**src/rtl/fir_tap_scheduler_if.sv**
```systemverilog
// Control/status bundle between the FIR tap scheduler and the surrounding datapath.
// The slave modport is the scheduler's view; master is the datapath/FIFO side.
interface fir_tap_scheduler_if;
  logic       PushCoef;
  logic [4:0] CoefAddr;
  logic       fifo_empty;
  logic       fifo_pull;
  logic [1:0] mux_sel;
  logic       acc_clear;
  logic       acc_valid;
  logic       round_en;
  logic       push_out;
  logic       coef_ready;
  logic       busy;

  modport slave (
    input  PushCoef, CoefAddr, fifo_empty,
    output fifo_pull, mux_sel, acc_clear, acc_valid, round_en, push_out, coef_ready, busy
  );

  modport master (
    output PushCoef, CoefAddr, fifo_empty,
    input  fifo_pull, mux_sel, acc_clear, acc_valid, round_en, push_out, coef_ready, busy
  );
endinterface

```
**src/rtl/fir_tap_scheduler.sv**
```systemverilog
// Sequencing controller for the folded complex FIR: gates intake on coefficient
// readiness, steps tap groups through the multiplier bank and times accumulate/round/push.
module fir_tap_scheduler #(
  parameter int unsigned NUM_GROUPS = 3,
  parameter int unsigned MULT_LAT   = 2,
  parameter int unsigned NUM_COEF   = 15
) (
  input logic               clk,
  input logic               Reset,
  fir_tap_scheduler_if.slave bus
);

  localparam int unsigned GRP_W  = 2;
  localparam int unsigned ADDR_W = 5;
  localparam logic [GRP_W-1:0] LAST_GRP = GRP_W'(NUM_GROUPS - 1);

  typedef enum logic [1:0] {
    IDLE  = 2'd0,
    PULL  = 2'd1,
    ISSUE = 2'd2
  } state_t;

  state_t               state;
  state_t               state_next;
  logic [GRP_W-1:0]     grp;
  logic [GRP_W-1:0]     grp_next;
  logic                 pull_c;
  logic                 issue_c;
  logic                 start_ok_c;

  logic [NUM_COEF-1:0]  bitmap;
  logic [NUM_COEF-1:0]  wr_mask;
  logic [NUM_COEF-1:0]  bitmap_next;
  logic                 coef_ready;

  logic [MULT_LAT-1:0]  tag_v;
  logic [MULT_LAT-1:0]  tag_first;
  logic [MULT_LAT-1:0]  tag_last;
  logic                 round_en;
  logic                 push_out;

  // Decode a coefficient write into a one-hot mask; out-of-range addresses yield no bit.
  always_comb begin
    wr_mask = '0;
    if (bus.PushCoef) begin
      for (int unsigned i = 0; i < NUM_COEF; i++) begin
        if (bus.CoefAddr == ADDR_W'(i)) begin
          wr_mask[i] = 1'b1;
        end
      end
    end
  end

  assign bitmap_next = bitmap | wr_mask;

  // Sticky coefficient bitmap; ready follows the write that completes it by one cycle.
  always_ff @(posedge clk or posedge Reset) begin
    if (Reset) begin
      bitmap     <= '0;
      coef_ready <= 1'b0;
    end else begin
      bitmap     <= bitmap_next;
      coef_ready <= &bitmap_next;
    end
  end

  assign start_ok_c = coef_ready & ~bus.fifo_empty & ~bus.PushCoef;

  // State register.
  always_ff @(posedge clk or posedge Reset) begin
    if (Reset) begin
      state <= IDLE;
      grp   <= '0;
    end else begin
      state <= state_next;
      grp   <= grp_next;
    end
  end

  // Next-state logic. A coefficient write or an empty FIFO in the pull cycle holds the
  // pull off for that cycle, so a pop never coincides with fifo_empty or PushCoef.
  always_comb begin
    state_next = state;
    grp_next   = grp;
    pull_c     = 1'b0;
    issue_c    = 1'b0;
    case (state)
      IDLE: begin
        if (start_ok_c) begin
          state_next = PULL;
        end
      end
      PULL: begin
        if (!bus.fifo_empty && !bus.PushCoef) begin
          pull_c     = 1'b1;
          grp_next   = '0;
          state_next = ISSUE;
        end
      end
      ISSUE: begin
        issue_c = 1'b1;
        if (grp == LAST_GRP) begin
          state_next = start_ok_c ? PULL : IDLE;
        end else begin
          grp_next = grp + GRP_W'(1);
        end
      end
      default: begin
        state_next = IDLE;
      end
    endcase
  end

  // Issue tags ride a MULT_LAT-deep shift register to line up with multiplier outputs.
  always_ff @(posedge clk or posedge Reset) begin
    if (Reset) begin
      tag_v     <= '0;
      tag_first <= '0;
      tag_last  <= '0;
      round_en  <= 1'b0;
      push_out  <= 1'b0;
    end else begin
      tag_v[0]     <= issue_c;
      tag_first[0] <= issue_c & (grp == '0);
      tag_last[0]  <= issue_c & (grp == LAST_GRP);
      for (int unsigned i = 1; i < MULT_LAT; i++) begin
        tag_v[i]     <= tag_v[i-1];
        tag_first[i] <= tag_first[i-1];
        tag_last[i]  <= tag_last[i-1];
      end
      round_en <= tag_v[MULT_LAT-1] & tag_last[MULT_LAT-1];
      push_out <= round_en;
    end
  end

  assign bus.fifo_pull  = pull_c;
  assign bus.mux_sel    = grp;
  assign bus.acc_valid  = tag_v[MULT_LAT-1];
  assign bus.acc_clear  = tag_v[MULT_LAT-1] & tag_first[MULT_LAT-1];
  assign bus.round_en   = round_en;
  assign bus.push_out   = push_out;
  assign bus.coef_ready = coef_ready;
  assign bus.busy       = (state != IDLE) | (|tag_v) | round_en | push_out;

endmodule

```
**src/flat_wrapper.sv**
```systemverilog
// flat-port wrapper written by rule: the top's interface ports become plain ports
module fir_tap_scheduler_flat 
#(
  parameter int unsigned NUM_GROUPS = 3,
  parameter int unsigned MULT_LAT   = 2,
  parameter int unsigned NUM_COEF   = 15
)
  (clk, Reset, bus_PushCoef, bus_CoefAddr, bus_fifo_empty, bus_fifo_pull, bus_mux_sel, bus_acc_clear, bus_acc_valid, bus_round_en, bus_push_out, bus_coef_ready, bus_busy);
  fir_tap_scheduler_if bus_i ();
  input logic clk;
  input logic Reset;
  input wire logic [$bits(bus_i.PushCoef)-1:0] bus_PushCoef;
  input wire logic [$bits(bus_i.CoefAddr)-1:0] bus_CoefAddr;
  input wire logic [$bits(bus_i.fifo_empty)-1:0] bus_fifo_empty;
  output wire logic [$bits(bus_i.fifo_pull)-1:0] bus_fifo_pull;
  output wire logic [$bits(bus_i.mux_sel)-1:0] bus_mux_sel;
  output wire logic [$bits(bus_i.acc_clear)-1:0] bus_acc_clear;
  output wire logic [$bits(bus_i.acc_valid)-1:0] bus_acc_valid;
  output wire logic [$bits(bus_i.round_en)-1:0] bus_round_en;
  output wire logic [$bits(bus_i.push_out)-1:0] bus_push_out;
  output wire logic [$bits(bus_i.coef_ready)-1:0] bus_coef_ready;
  output wire logic [$bits(bus_i.busy)-1:0] bus_busy;
  assign bus_i.PushCoef = bus_PushCoef;
  assign bus_i.CoefAddr = bus_CoefAddr;
  assign bus_i.fifo_empty = bus_fifo_empty;
  assign bus_fifo_pull = bus_i.fifo_pull;
  assign bus_mux_sel = bus_i.mux_sel;
  assign bus_acc_clear = bus_i.acc_clear;
  assign bus_acc_valid = bus_i.acc_valid;
  assign bus_round_en = bus_i.round_en;
  assign bus_push_out = bus_i.push_out;
  assign bus_coef_ready = bus_i.coef_ready;
  assign bus_busy = bus_i.busy;
  fir_tap_scheduler #(.NUM_GROUPS(NUM_GROUPS), .MULT_LAT(MULT_LAT), .NUM_COEF(NUM_COEF)) u_core (.clk(clk), .Reset(Reset), .bus(bus_i));
endmodule
```
**config.mk**
```make
export PLATFORM = asap7
export DESIGN_NAME = fir_tap_scheduler_flat
export DESIGN_NICKNAME = d
export VERILOG_FILES = /design/src/rtl/fir_tap_scheduler_if.sv /design/src/rtl/fir_tap_scheduler.sv /design/src/flat_wrapper.sv
export SDC_FILE = /design/constraint.sdc
export NUM_CORES = 1
export LEC_CHECK = 0
export BUFFER_PORTS_ARGS = -buffer_cell BUFx2_ASAP7_75t_R
export CAP_MARGIN = 20
export CORE_ASPECT_RATIO = 1.1
export CORE_MARGIN = 1
export CORE_UTILIZATION = 50
export CORNER = BC
export CTS_BUF_LIST = BUFx4_ASAP7_75t_R BUFx8_ASAP7_75t_R BUFx16f_ASAP7_75t_R
export CTS_CLUSTER_DIAMETER = 20
export DETAILED_ROUTE_END_ITERATION = 10
export PLACE_DENSITY = 0.72
export RECOVER_POWER = 100
export SYNTH_ARGS = -nofsm -noshare
export SYNTH_HDL_FRONTEND = slang
export SYNTH_SLANG_ARGS = --single-unit
```
**constraint.sdc**
```tcl
# times in ps, capacitances in fF
create_clock -name clk -period 190 [get_ports clk]
set_clock_uncertainty 10 [all_clocks]
set_input_delay 0 -clock clk [delete_from_list [all_inputs] [get_ports clk]]
set_output_delay 0 -clock clk [all_outputs]
set_load 0.5 [all_outputs]
```
==> summary.txt, run 1 <==
Worst hold path
  • Worst min path class: input port to flip-flop
  • WHS Endpoint: u_core.state[0]$_DFFE_PP0P_
  • Worst Hold Launch: bus_fifo_empty
  • Hold path cells: 6

Floorplanning
  • Starting Density: approximately 53%
  • Die area: between 60 and 70 sq um
  • Chip Height: roughly 8.2 um
  • Ports: 18
  • Row count: 22
  • Total core area: between 30 and 40 sq um
  • DIE WIDTH: 7.63 um

Timing
  • Max-slew violation count: 0
  • Final Critical Period: between 150 and 200 ps
  • WHS: between 2 and 2.5 ps
  • Least-Margin Pin Slew: 84.9 ps
  • Max Clk Rate: about 5.9 GHz
  • Final setup fails: 0
  • Fin crit share: between 80% and 90%
  • Setup TNS: 0 ps
  • Worst rel slew slack: between 70% and 80%
  • Hold Vio Cnt, Final: 0
  • RSZ-0062 raised after global routing: false

CTS
  • Clock network latency to the later pin of the worst-skew pair: between 40 and 50 ps
  • Post-cts resize count: 0
  • CTS tree: done
  • Num CTS Buffers: 3
  • Root Driver: BUFx4
  • CTS clk-pin slew, worst paths: roughly 22 ps
  • H-tree lvl count: 1
  • Clock sinks: 28
  • Clock buffer depth: 2
  • # hold bufs at CTS: 32
  • # Post-CTS Setup Buffers: 0

Placed design
  • GP Congestion: 0.467
  • Placed cell area: 21.1 sq um
  • Detailed placement HPWL: 217 um
  • Count of input and output buffers: 17

Setup path
  • R2r endpoint: u_core.bus.coef_ready$_DFF_PP0_
  • CP Cell Sequence: AND4x1, AND3x1, INVx1, BUFx2
  • CP Launch Point: u_core.state[1]$_DFFE_PP0P_
  • Critical path's top delay family: flip-flops
  • Reg2reg setup slack: between 40 and 50 ps
  • Worst Path Arrival: ~160 ps
  • Crit Path Category: flip-flop to output pin
  • Reg-to-reg critical path startpoint: u_core.bitmap[12]$_DFF_PP0_
  • CP Launch Type: flip-flop
  • Crit-path max cell delay: 55 ps
  • Critical Path RT: around 180 ps
  • CP max FO: 5
  • Critical path buffers and inverters: 2
  • Reg2reg path depth: 4
  • Worst setup EP type: output pin
  • CP max stage cell: DFFASRHQNx1

Layout
  • Area growth syn-to-layout: 36.1%
  • Area of the multi-input gates: just under 6 sq um
  • Storage cell area: 10.6 sq um
  • Post-route cell area: about 24 sq um
  • Ant diodes: 0
  • Fill cells: approximately 160
  • Final net count: ~190
  • Proportion of layout cells with a drive suffix above 1: around 36%

Synthesis
  • Most common cell in the netlist: DFFASRHQNx1
  • Top post-synthesis cells by area: DFFASRHQNx1 61%, OAI21x1 10%, INVx1 3.8%, AND3x1 3.5%, OR4x2 2.7%
  • Syn_area_per_cell: 0.166 sq um
  • Syn Inst Count: approximately 110
  • Synth Warn #: 1
  • Post-synthesis async set-or-reset flop share: 100%
  • Mapped cell area: around 17 sq um
  • Largest area contributor in the netlist: DFFASRHQNx1
  • Unique masters post-synth: 22
  • Seq cells post-synth: 28
  • Yosys top cell area share: around three fifths
  • Ys flop type: DFFASRHQNx1
  • Register area share after synthesis: roughly 61%
  • List of most frequent post-synthesis cells: 28 x DFFASRHQNx1, 15 x INVx1, 15 x OAI21x1

Power and ir drop
  • Static leakage: ~12 nW
  • Maximum vdd drop: 0.0169 V
  • Final Power: 0.000482 W
  • Power Density: between 20000 and 25000 nW/um^2

Routing
  • Number of nets with antenna violations after routing: 0
  • Residual DRC: 0
  • Vias per cell: 5.56
  • TritonRoute pass-1 iters: 2
  • Routed vias: 1268
  • WL final: 311 um
  • WL/cell: 1.36 um
  • DR iter-0 viols: 23

GRT
  • Largest net degree at the start of global routing: 29
  • GRT Util Overall: 6.53%
  • Grt ovf: 0
  • First-pass GRT wire length: about 530 um
  • Vias in the first global route: 1209

Job
  • Max_cap viols: 0

Outcome
  • Status: finished clean
## final cells by class
class	instances	share of cell area, %
Inverter	18	3.38
Multi-Input combinational cell	56	24.4
Clock buffer	3	1.29
Clock inverter	1	0.307
Sequential cell	28	44.7
Tie cell	28	5.16
Timing Repair Buffer	50	15.3
Tap cell	44	5.40
## stage by stage
stage	cells	util, %	setup slack [ps]
3_3_place_gp	192	63.9	36.9
2_1_floorplan	132	-	47.8
4_1_cts	228	72.1	21.9
3_5_place_dp	192	63.9	35.1
5_1_grt	228	71.9	18.1
6_report	228	71.9	21.3
## kinds of logic after synthesis
| group | after synthesis | share of synthesized area [%] |
|---|---|---|
| DFF | 28 | 60.8 |
| buffers and inverters | 20 | 5.60 |
| AOI/OAI and AO/OA | 25 | 16.2 |
| and+or+nand+nor | 31 | 17.1 |
| other | 1 | 0.251 |
## per-layer routing
| metal | track usage, % | vias up | wire length (um) |
|---|---|---|---|
| M3 | 14.1 | 82 | 164 |
| M5 | 2.40 | 0 | 12 |
| M6 | 0 | 0 | 0 |
| M7 | 0 | - | 0 |
| M4 | 1.25 | 16 | 29 |
| M2 | 14.0 | 689 | 105 |
| M1 | - | 481 | - |
## cell usage in the layout, fill, tap and decap left out
cell / count
TIEHIx1: 28
INVx1: 17
DFFASRHQNx1: 28
OR4x2: 3
OR3x1: 1
AND3x1: 7
BUFx4: 3
AO32x1: 1
AOI21x1: 1
OR4x1: 1
AND4x1: 2
OA211x2: 1
NOR2x1: 5
NOR3x1: 1
INVx2: 1
OR2x2: 5
AO21x1: 5
OAI21x1: 15
INVx3: 1
OR5x1: 1
AOI22x1: 1
OA33x2: 1
BUFx2: 50
AND4x2: 1
NAND2x1: 4
## flip-flops by register name, summed over array words and instances, names as in the netlist
signal,flops
u_core.bus.mux_sel,2
u_core.tag_first,2
u_core.bus.round_en,1
u_core.tag_v,2
u_core.bitmap,15
u_core.tag_last,2
u_core.bus.coef_ready,1
u_core.bus.push_out,1
u_core.state,2
## tightest hold or removal path, stage by stage
cell and delay [ps]:
BUFx2 10, BUFx2 11, BUFx2 12, NOR2x1 9, AND3x1 13, AO32x1 13
## how the worst max path moves through the flow
stage                                            endpoint  slack (ps)  cells after the start
after global routing                             bus_busy          18                      4
after CTS                                        bus_busy          22                      4
after detailed placement  u_core.bus.coef_ready$_DFF_PP0_          35                      6
final                                            bus_busy          21                      4
after global placement    u_core.bus.coef_ready$_DFF_PP0_          37                      6
after floorplan           u_core.bus.coef_ready$_DFF_PP0_          48                      4
## where the power goes
part | leakage, nW | switching (W) | total (W) | internal (W)
combinational | 8.17 | 0.0000663 | 0.000133 | 0.0000669
sequential | 3.34 | 0.0000265 | 0.000240 | 0.000213
clock | 0.277 | 0.0000676 | 0.000109 | 0.0000412
(Power assumes the default switching activity.)
==> run 2, diff against run 1 <==
Settings changed: GPL_TIMING_DRIVEN set to 0, HOLD_SLACK_MARGIN set to 2.0.
==> run 2 against run 1 <==
  * The flow now finishes with violations (negative hold slack)
  * Critical path depth unchanged
  * Fmax fell by 0.42%
  * Combinational power rose by 8%
  * Global-route usage is 0.062 points lower
  * Routed wire length grew 0.96%
  * Largest cell class unchanged
  * Largest power group unchanged
==> summary.txt, run 2 (synthesis results as in run 1) <==
Timing
  • Max Clk Rate: 5.90 GHz (-0.42%)
  • Final Critical Period: 169 ps (+0.711 ps)
  • Max-slew violation count: 0 (unchanged)
  • Fin crit share: 89.1% (+0.37 points)
  • Hold Vio Cnt, Final: 2 (+2)
  • WHS: -0.507 ps (-2.66 ps)
  • Final setup fails: 0 (unchanged)
  • Setup TNS: 0 ps (unchanged)
  • Least-Margin Pin Slew: 175 ps (+89.8 ps)
  • RSZ-0062 raised after global routing: false
  • Worst rel slew slack: 45.4% (-28 points)

Layout
  • Final net count: 191 (-1.5%)
  • Commonest cells after routing, fill and taps aside: 47 x BUFx2, 28 x DFFASRHQNx1, 28 x TIEHIx1, 17 x INVx1, 15 x OAI21x1
  • Commonest non-fill, non-tap cell in the layout: BUFx2
  • Fill cells: 184 (+13%)
  • Storage cell area: 10.6 sq um (unchanged)
  • Post-route cell area: 23.6 sq um (-0.55%)
  • Max reg flops: 15 (unchanged)
  • Proportion of layout cells with a drive suffix above 1: 34.3% (-1.6 points)
  • Area growth syn-to-layout: 35.3%
  • Ant diodes: 0 (unchanged)
  • Biggest register: u_core.bitmap
  • Area of the multi-input gates: 5.79 sq um (-0.25%)

Routing
  • Vias per cell: 5.41 (-2.7%)
  • Number of nets with antenna violations after routing: 0 (unchanged)
  • TritonRoute pass-1 iters: 2 (unchanged)
  • Residual DRC: 0 (unchanged)
  • WL final: 314 um (+0.96%)
  • WL/cell: 1.40 um (+2.3%)
  • Routed vias: 1218 (-3.9%)
  • DR iter-0 viols: 33 (+43%)

CTS
  • Clock sinks: 28 (unchanged)
  • CTS clk-pin slew, worst paths: 22 ps (about the same)
  • # Post-CTS Setup Buffers: 0 (unchanged)
  • Clock buffer depth: 2 (unchanged)
  • Root Driver: BUFx4
  • Clock network latency to the later pin of the worst-skew pair: 41 ps (about the same)
  • Num CTS Buffers: 3 (unchanged)
  • CTS tree: done
  • H-tree lvl count: 1 (unchanged)

Worst hold path
  • Worst min path class: input port to asynchronous set/reset pin

Job
  • Max_cap viols: 0 (unchanged)

Setup path
  • Crit-path max cell delay: 55 ps (about the same)
  • Critical path buffers and inverters: 2 (unchanged)
  • R2r endpoint: u_core.bus.coef_ready$_DFF_PP0_
  • CP max stage cell: DFFASRHQNx1
  • Critical path's top delay family: flip-flops
  • End of the critical path: bus_busy
  • Critical Path RT: 180 ps (about the same)
  • WP depth: 4 (unchanged)
  • Worst setup EP type: output pin
  • CP Cell Sequence: AND4x1, AND3x1, INVx1, BUFx2
  • Reg2reg setup slack: 38 ps (-2 ps)
  • CP max FO: 5 (unchanged)
  • CP Launch Point: u_core.state[1]$_DFFE_PP0P_
  • Worst Path Arrival: 159 ps (about the same)
  • Reg2reg path depth: 4 (unchanged)
  • Reg-to-reg critical path startpoint: u_core.bitmap[12]$_DFF_PP0_
  • CP Launch Type: flip-flop
  • Crit Path Category: flip-flop to output pin

Floorplanning
  • Starting Density: 52.8% (unchanged)
  • Total core area: 33.0 sq um (unchanged)
  • DIE WIDTH: 7.63 um (unchanged)
  • Chip Height: 8.20 um (unchanged)
  • Ports: 18 (unchanged)
  • Die area: 62.6 sq um (unchanged)
  • Row count: 22 (unchanged)

Power and ir drop
  • Final Power: 0.000503 W (+4.3%)
  • Static leakage: 11.7 nW (-1.0%)
  • Maximum vdd drop: 0.0140 V (-17%)
  • Power Density: 21300 nW/um^2 (+4.9%)

Placed design
  • Placed cell area: 21.2 sq um (+0.28%)
  • Detailed placement HPWL: 213 um (-1.7%)
  • Count of input and output buffers: 17 (unchanged)
  • GP Congestion: 0.470 (+0.45%)

GRT
  • Largest net degree at the start of global routing: 29 (unchanged)
  • Grt ovf: 0 (unchanged)
  • First-pass GRT wire length: 526 um (-0.75%)
  • Vias in the first global route: 1169 (-3.3%)
  • GRT Util Overall: 6.47% (-0.062 points)

Outcome
  • Violated checks: negative hold slack
  • Status: complete, but fails checks
==> run 2: worst min path at each step <==
stage / startpoint / to / cells past startpoint
2_1_floorplan: bus_CoefAddr[2] / u_core.bitmap[12]$_DFF_PP0_ / 2
3_3_place_gp: bus_CoefAddr[2] / u_core.bitmap[12]$_DFF_PP0_ / 3
3_5_place_dp: bus_CoefAddr[2] / u_core.bitmap[12]$_DFF_PP0_ / 3
4_1_cts: bus_CoefAddr[3] / u_core.bitmap[4]$_DFF_PP0_ / 5
5_1_grt: bus_CoefAddr[3] / u_core.bitmap[4]$_DFF_PP0_ / 5
6_report: Reset / u_core.tag_last[1]$_DFF_PP0_ / 3
==> run 2: repair_timing <==
item,CTS,global route
endpoints found under the hold margin,46,0
gates resized for setup,0,0
hold buffers,28,0
==> run 2: metrics by stage <==
step	utilization (%)	setup slack, ps	std cells	hold slack, ps
after floorplan	-	47.8	132	-1.94
after global placement	64.0	32.2	193	14.4
after detailed placement	64.0	32.5	193	15.2
after CTS	71.7	21.4	225	2.65
after global routing	71.5	17.2	225	3.47
final	71.5	20.6	225	-0.507
==> run 2: per-layer routing <==
layer  wire [um]  track usage (%)  vias to the layer above
M5            10             1.80                        0
M3           163             13.3                       58
M6             0                0                        0
M2           115             15.0                      671
M7             0                0                        -
M4            24             1.51                       14
M1             -                -                      475
==> run 2: worst min-delay path: stages <==
cell   delay (ps)
BUFx2          10
BUFx2          12
INVx1          61
==> run 2: cell type report <==
cell class	count	area share (%)
plain buffers	2	0.617
clock buffers	4	2.04
inverters	18	3.40
multi-input cells	56	24.5
flip-flops and latches	28	44.9
well taps	44	5.43
tie cells	28	5.19
repair buffers	45	13.9
==> run 2: report_power, final <==
group	internal [W]	switching, W	leakage, nW
combinational	0.0000688	0.0000739	7.95
clock	0.0000619	0.0000647	0.381
sequential	0.000214	0.0000197	3.34
==> run 3, diff against run 2 <==
Settings changed: CELL_PAD_IN_SITES_DETAIL_PLACEMENT set to 1, CELL_PAD_IN_SITES_GLOBAL_PLACEMENT set to 1, CORE_MARGIN 1 to not set, CORE_UTILIZATION 50 to 46, PLACE_DENSITY 0.72 to not set, PLACE_DENSITY_LB_ADDON set to 0.1.
==> run 3 against run 2 <==
  * The flow now finishes without violations
  * Via count increased by 1.6%
  * Worst setup slack improved by 3.1 ps
  * Highest routed layer unchanged
  * Power decreased by 5.3%
  * Combinational power about the same
==> summary.txt, run 3 (synthesis results as in run 1) <==
CTS
  • # Post-CTS Setup Buffers: 0 (unchanged)
  • H-tree lvl count: 1 (unchanged)
  • CTS clk-pin slew, worst paths: 20 ps (-2 ps)
  • # hold bufs at CTS: 28 (unchanged)
  • Clock buffer depth: 2 (unchanged)
  • Clock network latency to the later pin of the worst-skew pair: 41 ps (about the same)
  • Post-cts resize count: 0 (unchanged)
  • CTS tree: done
  • Clock sinks: 28 (unchanged)
  • Num CTS Buffers: 3 (unchanged)
  • Root Driver: BUFx4

Layout
  • Ant diodes: 0 (unchanged)
  • Commonest cells after routing, fill and taps aside: 47 x BUFx2, 28 x DFFASRHQNx1, 28 x TIEHIx1, 15 x INVx1, 15 x OAI21x1
  • Storage cell area: 10.6 sq um (unchanged)
  • Area growth syn-to-layout: 35.0%
  • Commonest non-fill, non-tap cell in the layout: BUFx2
  • Proportion of layout cells with a drive suffix above 1: 36.1% (+1.9 points)
  • Final net count: 191 (unchanged)
  • Biggest register: u_core.bitmap
  • Max reg flops: 15 (unchanged)
  • Area of the multi-input gates: 5.82 sq um (+0.50%)
  • Fill cells: 273 (+48%)

GRT
  • GRT Util Overall: 7.20% (+0.73 points)
  • Grt ovf: 0 (unchanged)
  • Vias in the first global route: 1220 (+4.4%)
  • First-pass GRT wire length: 583 um (+11%)
  • Largest net degree at the start of global routing: 29 (unchanged)

Placed design
  • Detailed placement HPWL: 245 um (+15%)
  • GP Congestion: 0.484 (+3.0%)
  • Count of input and output buffers: 17 (unchanged)
  • DP Worst Slack: 30.6 ps (-1.88 ps)

Setup path
  • Crit-path max cell delay: 54 ps (about the same)
  • CP max FO: 5 (unchanged)
  • Critical Path RT: 180 ps (about the same)
  • CP max stage cell: DFFASRHQNx1
  • CP Cell Sequence: AND4x1, AND3x1, INVx1, BUFx2
  • Worst Path Arrival: 156 ps (-3 ps)
  • Worst setup EP type: output pin
  • CP Launch Type: flip-flop
  • Reg2reg setup slack: 38 ps (about the same)
  • Crit Path Category: flip-flop to output pin
  • R2r endpoint: u_core.bus.coef_ready$_DFF_PP0_
  • Reg-to-reg critical path startpoint: u_core.bitmap[12]$_DFF_PP0_
  • Reg2reg path depth: 4 (unchanged)

Outcome
  • Status: finished clean

Timing
  • Setup TNS: 0 ps (unchanged)
  • RSZ-0062 raised after global routing: false
  • Max Clk Rate: 6.02 GHz (+1.9%)
  • Final setup fails: 0 (unchanged)
  • Hold Vio Cnt, Final: 0 (-2)
  • Final Critical Period: 166 ps (-3.14 ps)
  • Least-Margin Pin Slew: 167 ps (-8.04 ps)
  • Fin crit share: 87.5% (-1.7 points)
  • Worst rel slew slack: 47.9% (+2.5 points)
  • Setup WS post-layout: 23.8 ps (+3.14 ps)
  • Max-slew violation count: 0 (unchanged)

Floorplanning
  • DIE WIDTH: 7.87 um (+3.1%)
  • Chip Height: 8.46 um (+3.2%)
  • Row count: 23 (+4.5%)
  • Total core area: 36.2 sq um (+9.6%)
  • Ports: 18 (unchanged)
  • Die area: 66.6 sq um (+6.4%)
  • Starting Density: 48.2% (-4.6 points)

Routing
  • M3 WL post-DR: 188 um (+15%)
  • Number of nets with antenna violations after routing: 0 (unchanged)
  • WL/cell: 1.57 um (+13%)
  • DR WL M4: 34 um (+42%)
  • Wl on M2: 119 um (+3.5%)
  • Routed vias: 1237 (+1.6%)
  • DR iter-0 viols: 24 (-27%)
  • Vias per cell: 5.47 (+1.1%)
  • TritonRoute pass-1 iters: 3 (+1)
  • WL final: 355 um (+13%)
  • Residual DRC: 0 (unchanged)

Power and ir drop
  • Internal Dissipation: 0.000321 W (-6.8%)
  • Power Density: 20200 nW/um^2 (-5.0%)
  • Clock Power Share: 20.9% (-4.3 points)
  • Maximum vdd drop: 0.0125 V (-11%)
  • Static leakage: 11.7 nW (+0.41%)
  • Final Power: 0.000476 W (-5.3%)
  • Net Switching: 0.000155 W (-1.9%)
  • Sequential power share: 48.9% (+2.5 points)
  • Sw Ratio: 32.6% (+1.1 points)
  • Combinational power share: 30.3% (+1.9 points)

Worst hold path
  • Worst min path class: input port to asynchronous set/reset pin

Job
  • Max_cap viols: 0 (unchanged)
run 3: cell type report:
| cell class | count | share of cell area [%] |
|---|---|---|
| flip-flops and latches | 28 | 45.0 |
| multi-input cells | 56 | 24.7 |
| repair buffers | 45 | 13.9 |
| well taps | 46 | 5.69 |
| tie cells | 28 | 5.20 |
| inverters | 18 | 3.53 |
| clock buffers | 3 | 1.30 |
| plain buffers | 2 | 0.619 |
run 3: worst max-delay path, delay by kind of cell (launching register included):
kind | cells | cell delay [ps]
buf+inv | 2 | 18
flops | 1 | 54
simple gates | 2 | 44
run 3: power groups by stage:
stage	logic [W]	clock network (W)	registers, W
detailed placement	0.000135	0	0.000239
global placement	0.000133	0	0.000238
finish	0.000144	0.0000995	0.000233
floorplan	0.000100	0	0.000236
CTS	0.000145	0.000101	0.000233
global route	0.000152	0.000106	0.000234
run 3: worst max path at each step:
| stage | from | to | slack [ps] | depth (start not counted) |
|---|---|---|---|---|
| after floorplan | u_core.bitmap[12]$_DFF_PP0_ | u_core.bus.coef_ready$_DFF_PP0_ | 48 | 4 |
| after global placement | bus_CoefAddr[2] | u_core.bus.coef_ready$_DFF_PP0_ | 33 | 7 |
| after detailed placement | bus_CoefAddr[2] | u_core.bus.coef_ready$_DFF_PP0_ | 31 | 7 |
| after CTS | u_core.state[1]$_DFFE_PP0P_ | bus_busy | 23 | 4 |
| after global routing | u_core.state[1]$_DFFE_PP0P_ | bus_busy | 18 | 4 |
| final | u_core.state[1]$_DFFE_PP0P_ | bus_busy | 24 | 4 |
run 3: per-stage QoR:
stage	area, sq um	util [%]	instances	hold WS [ps]
5_1_grt	23.6	65.1	226	5.40
3_5_place_dp	21.2	58.6	195	15.4
4_1_cts	23.6	65.1	226	3.99
6_report	23.6	65.1	226	1.70
3_3_place_gp	21.2	58.6	195	15.3
2_1_floorplan	18.6	-	132	-1.94
run 3: metal layers:
layer | track usage, % | up-vias | part of all wire [%]
M3 | 15.5 | 71 | 53
M1 | - | 474 | -
M6 | 0 | 0 | 0
M7 | 0 | - | 0
M5 | 2.46 | 0 | 3.4
M2 | 15.5 | 678 | 34
M4 | 1.62 | 14 | 9.6
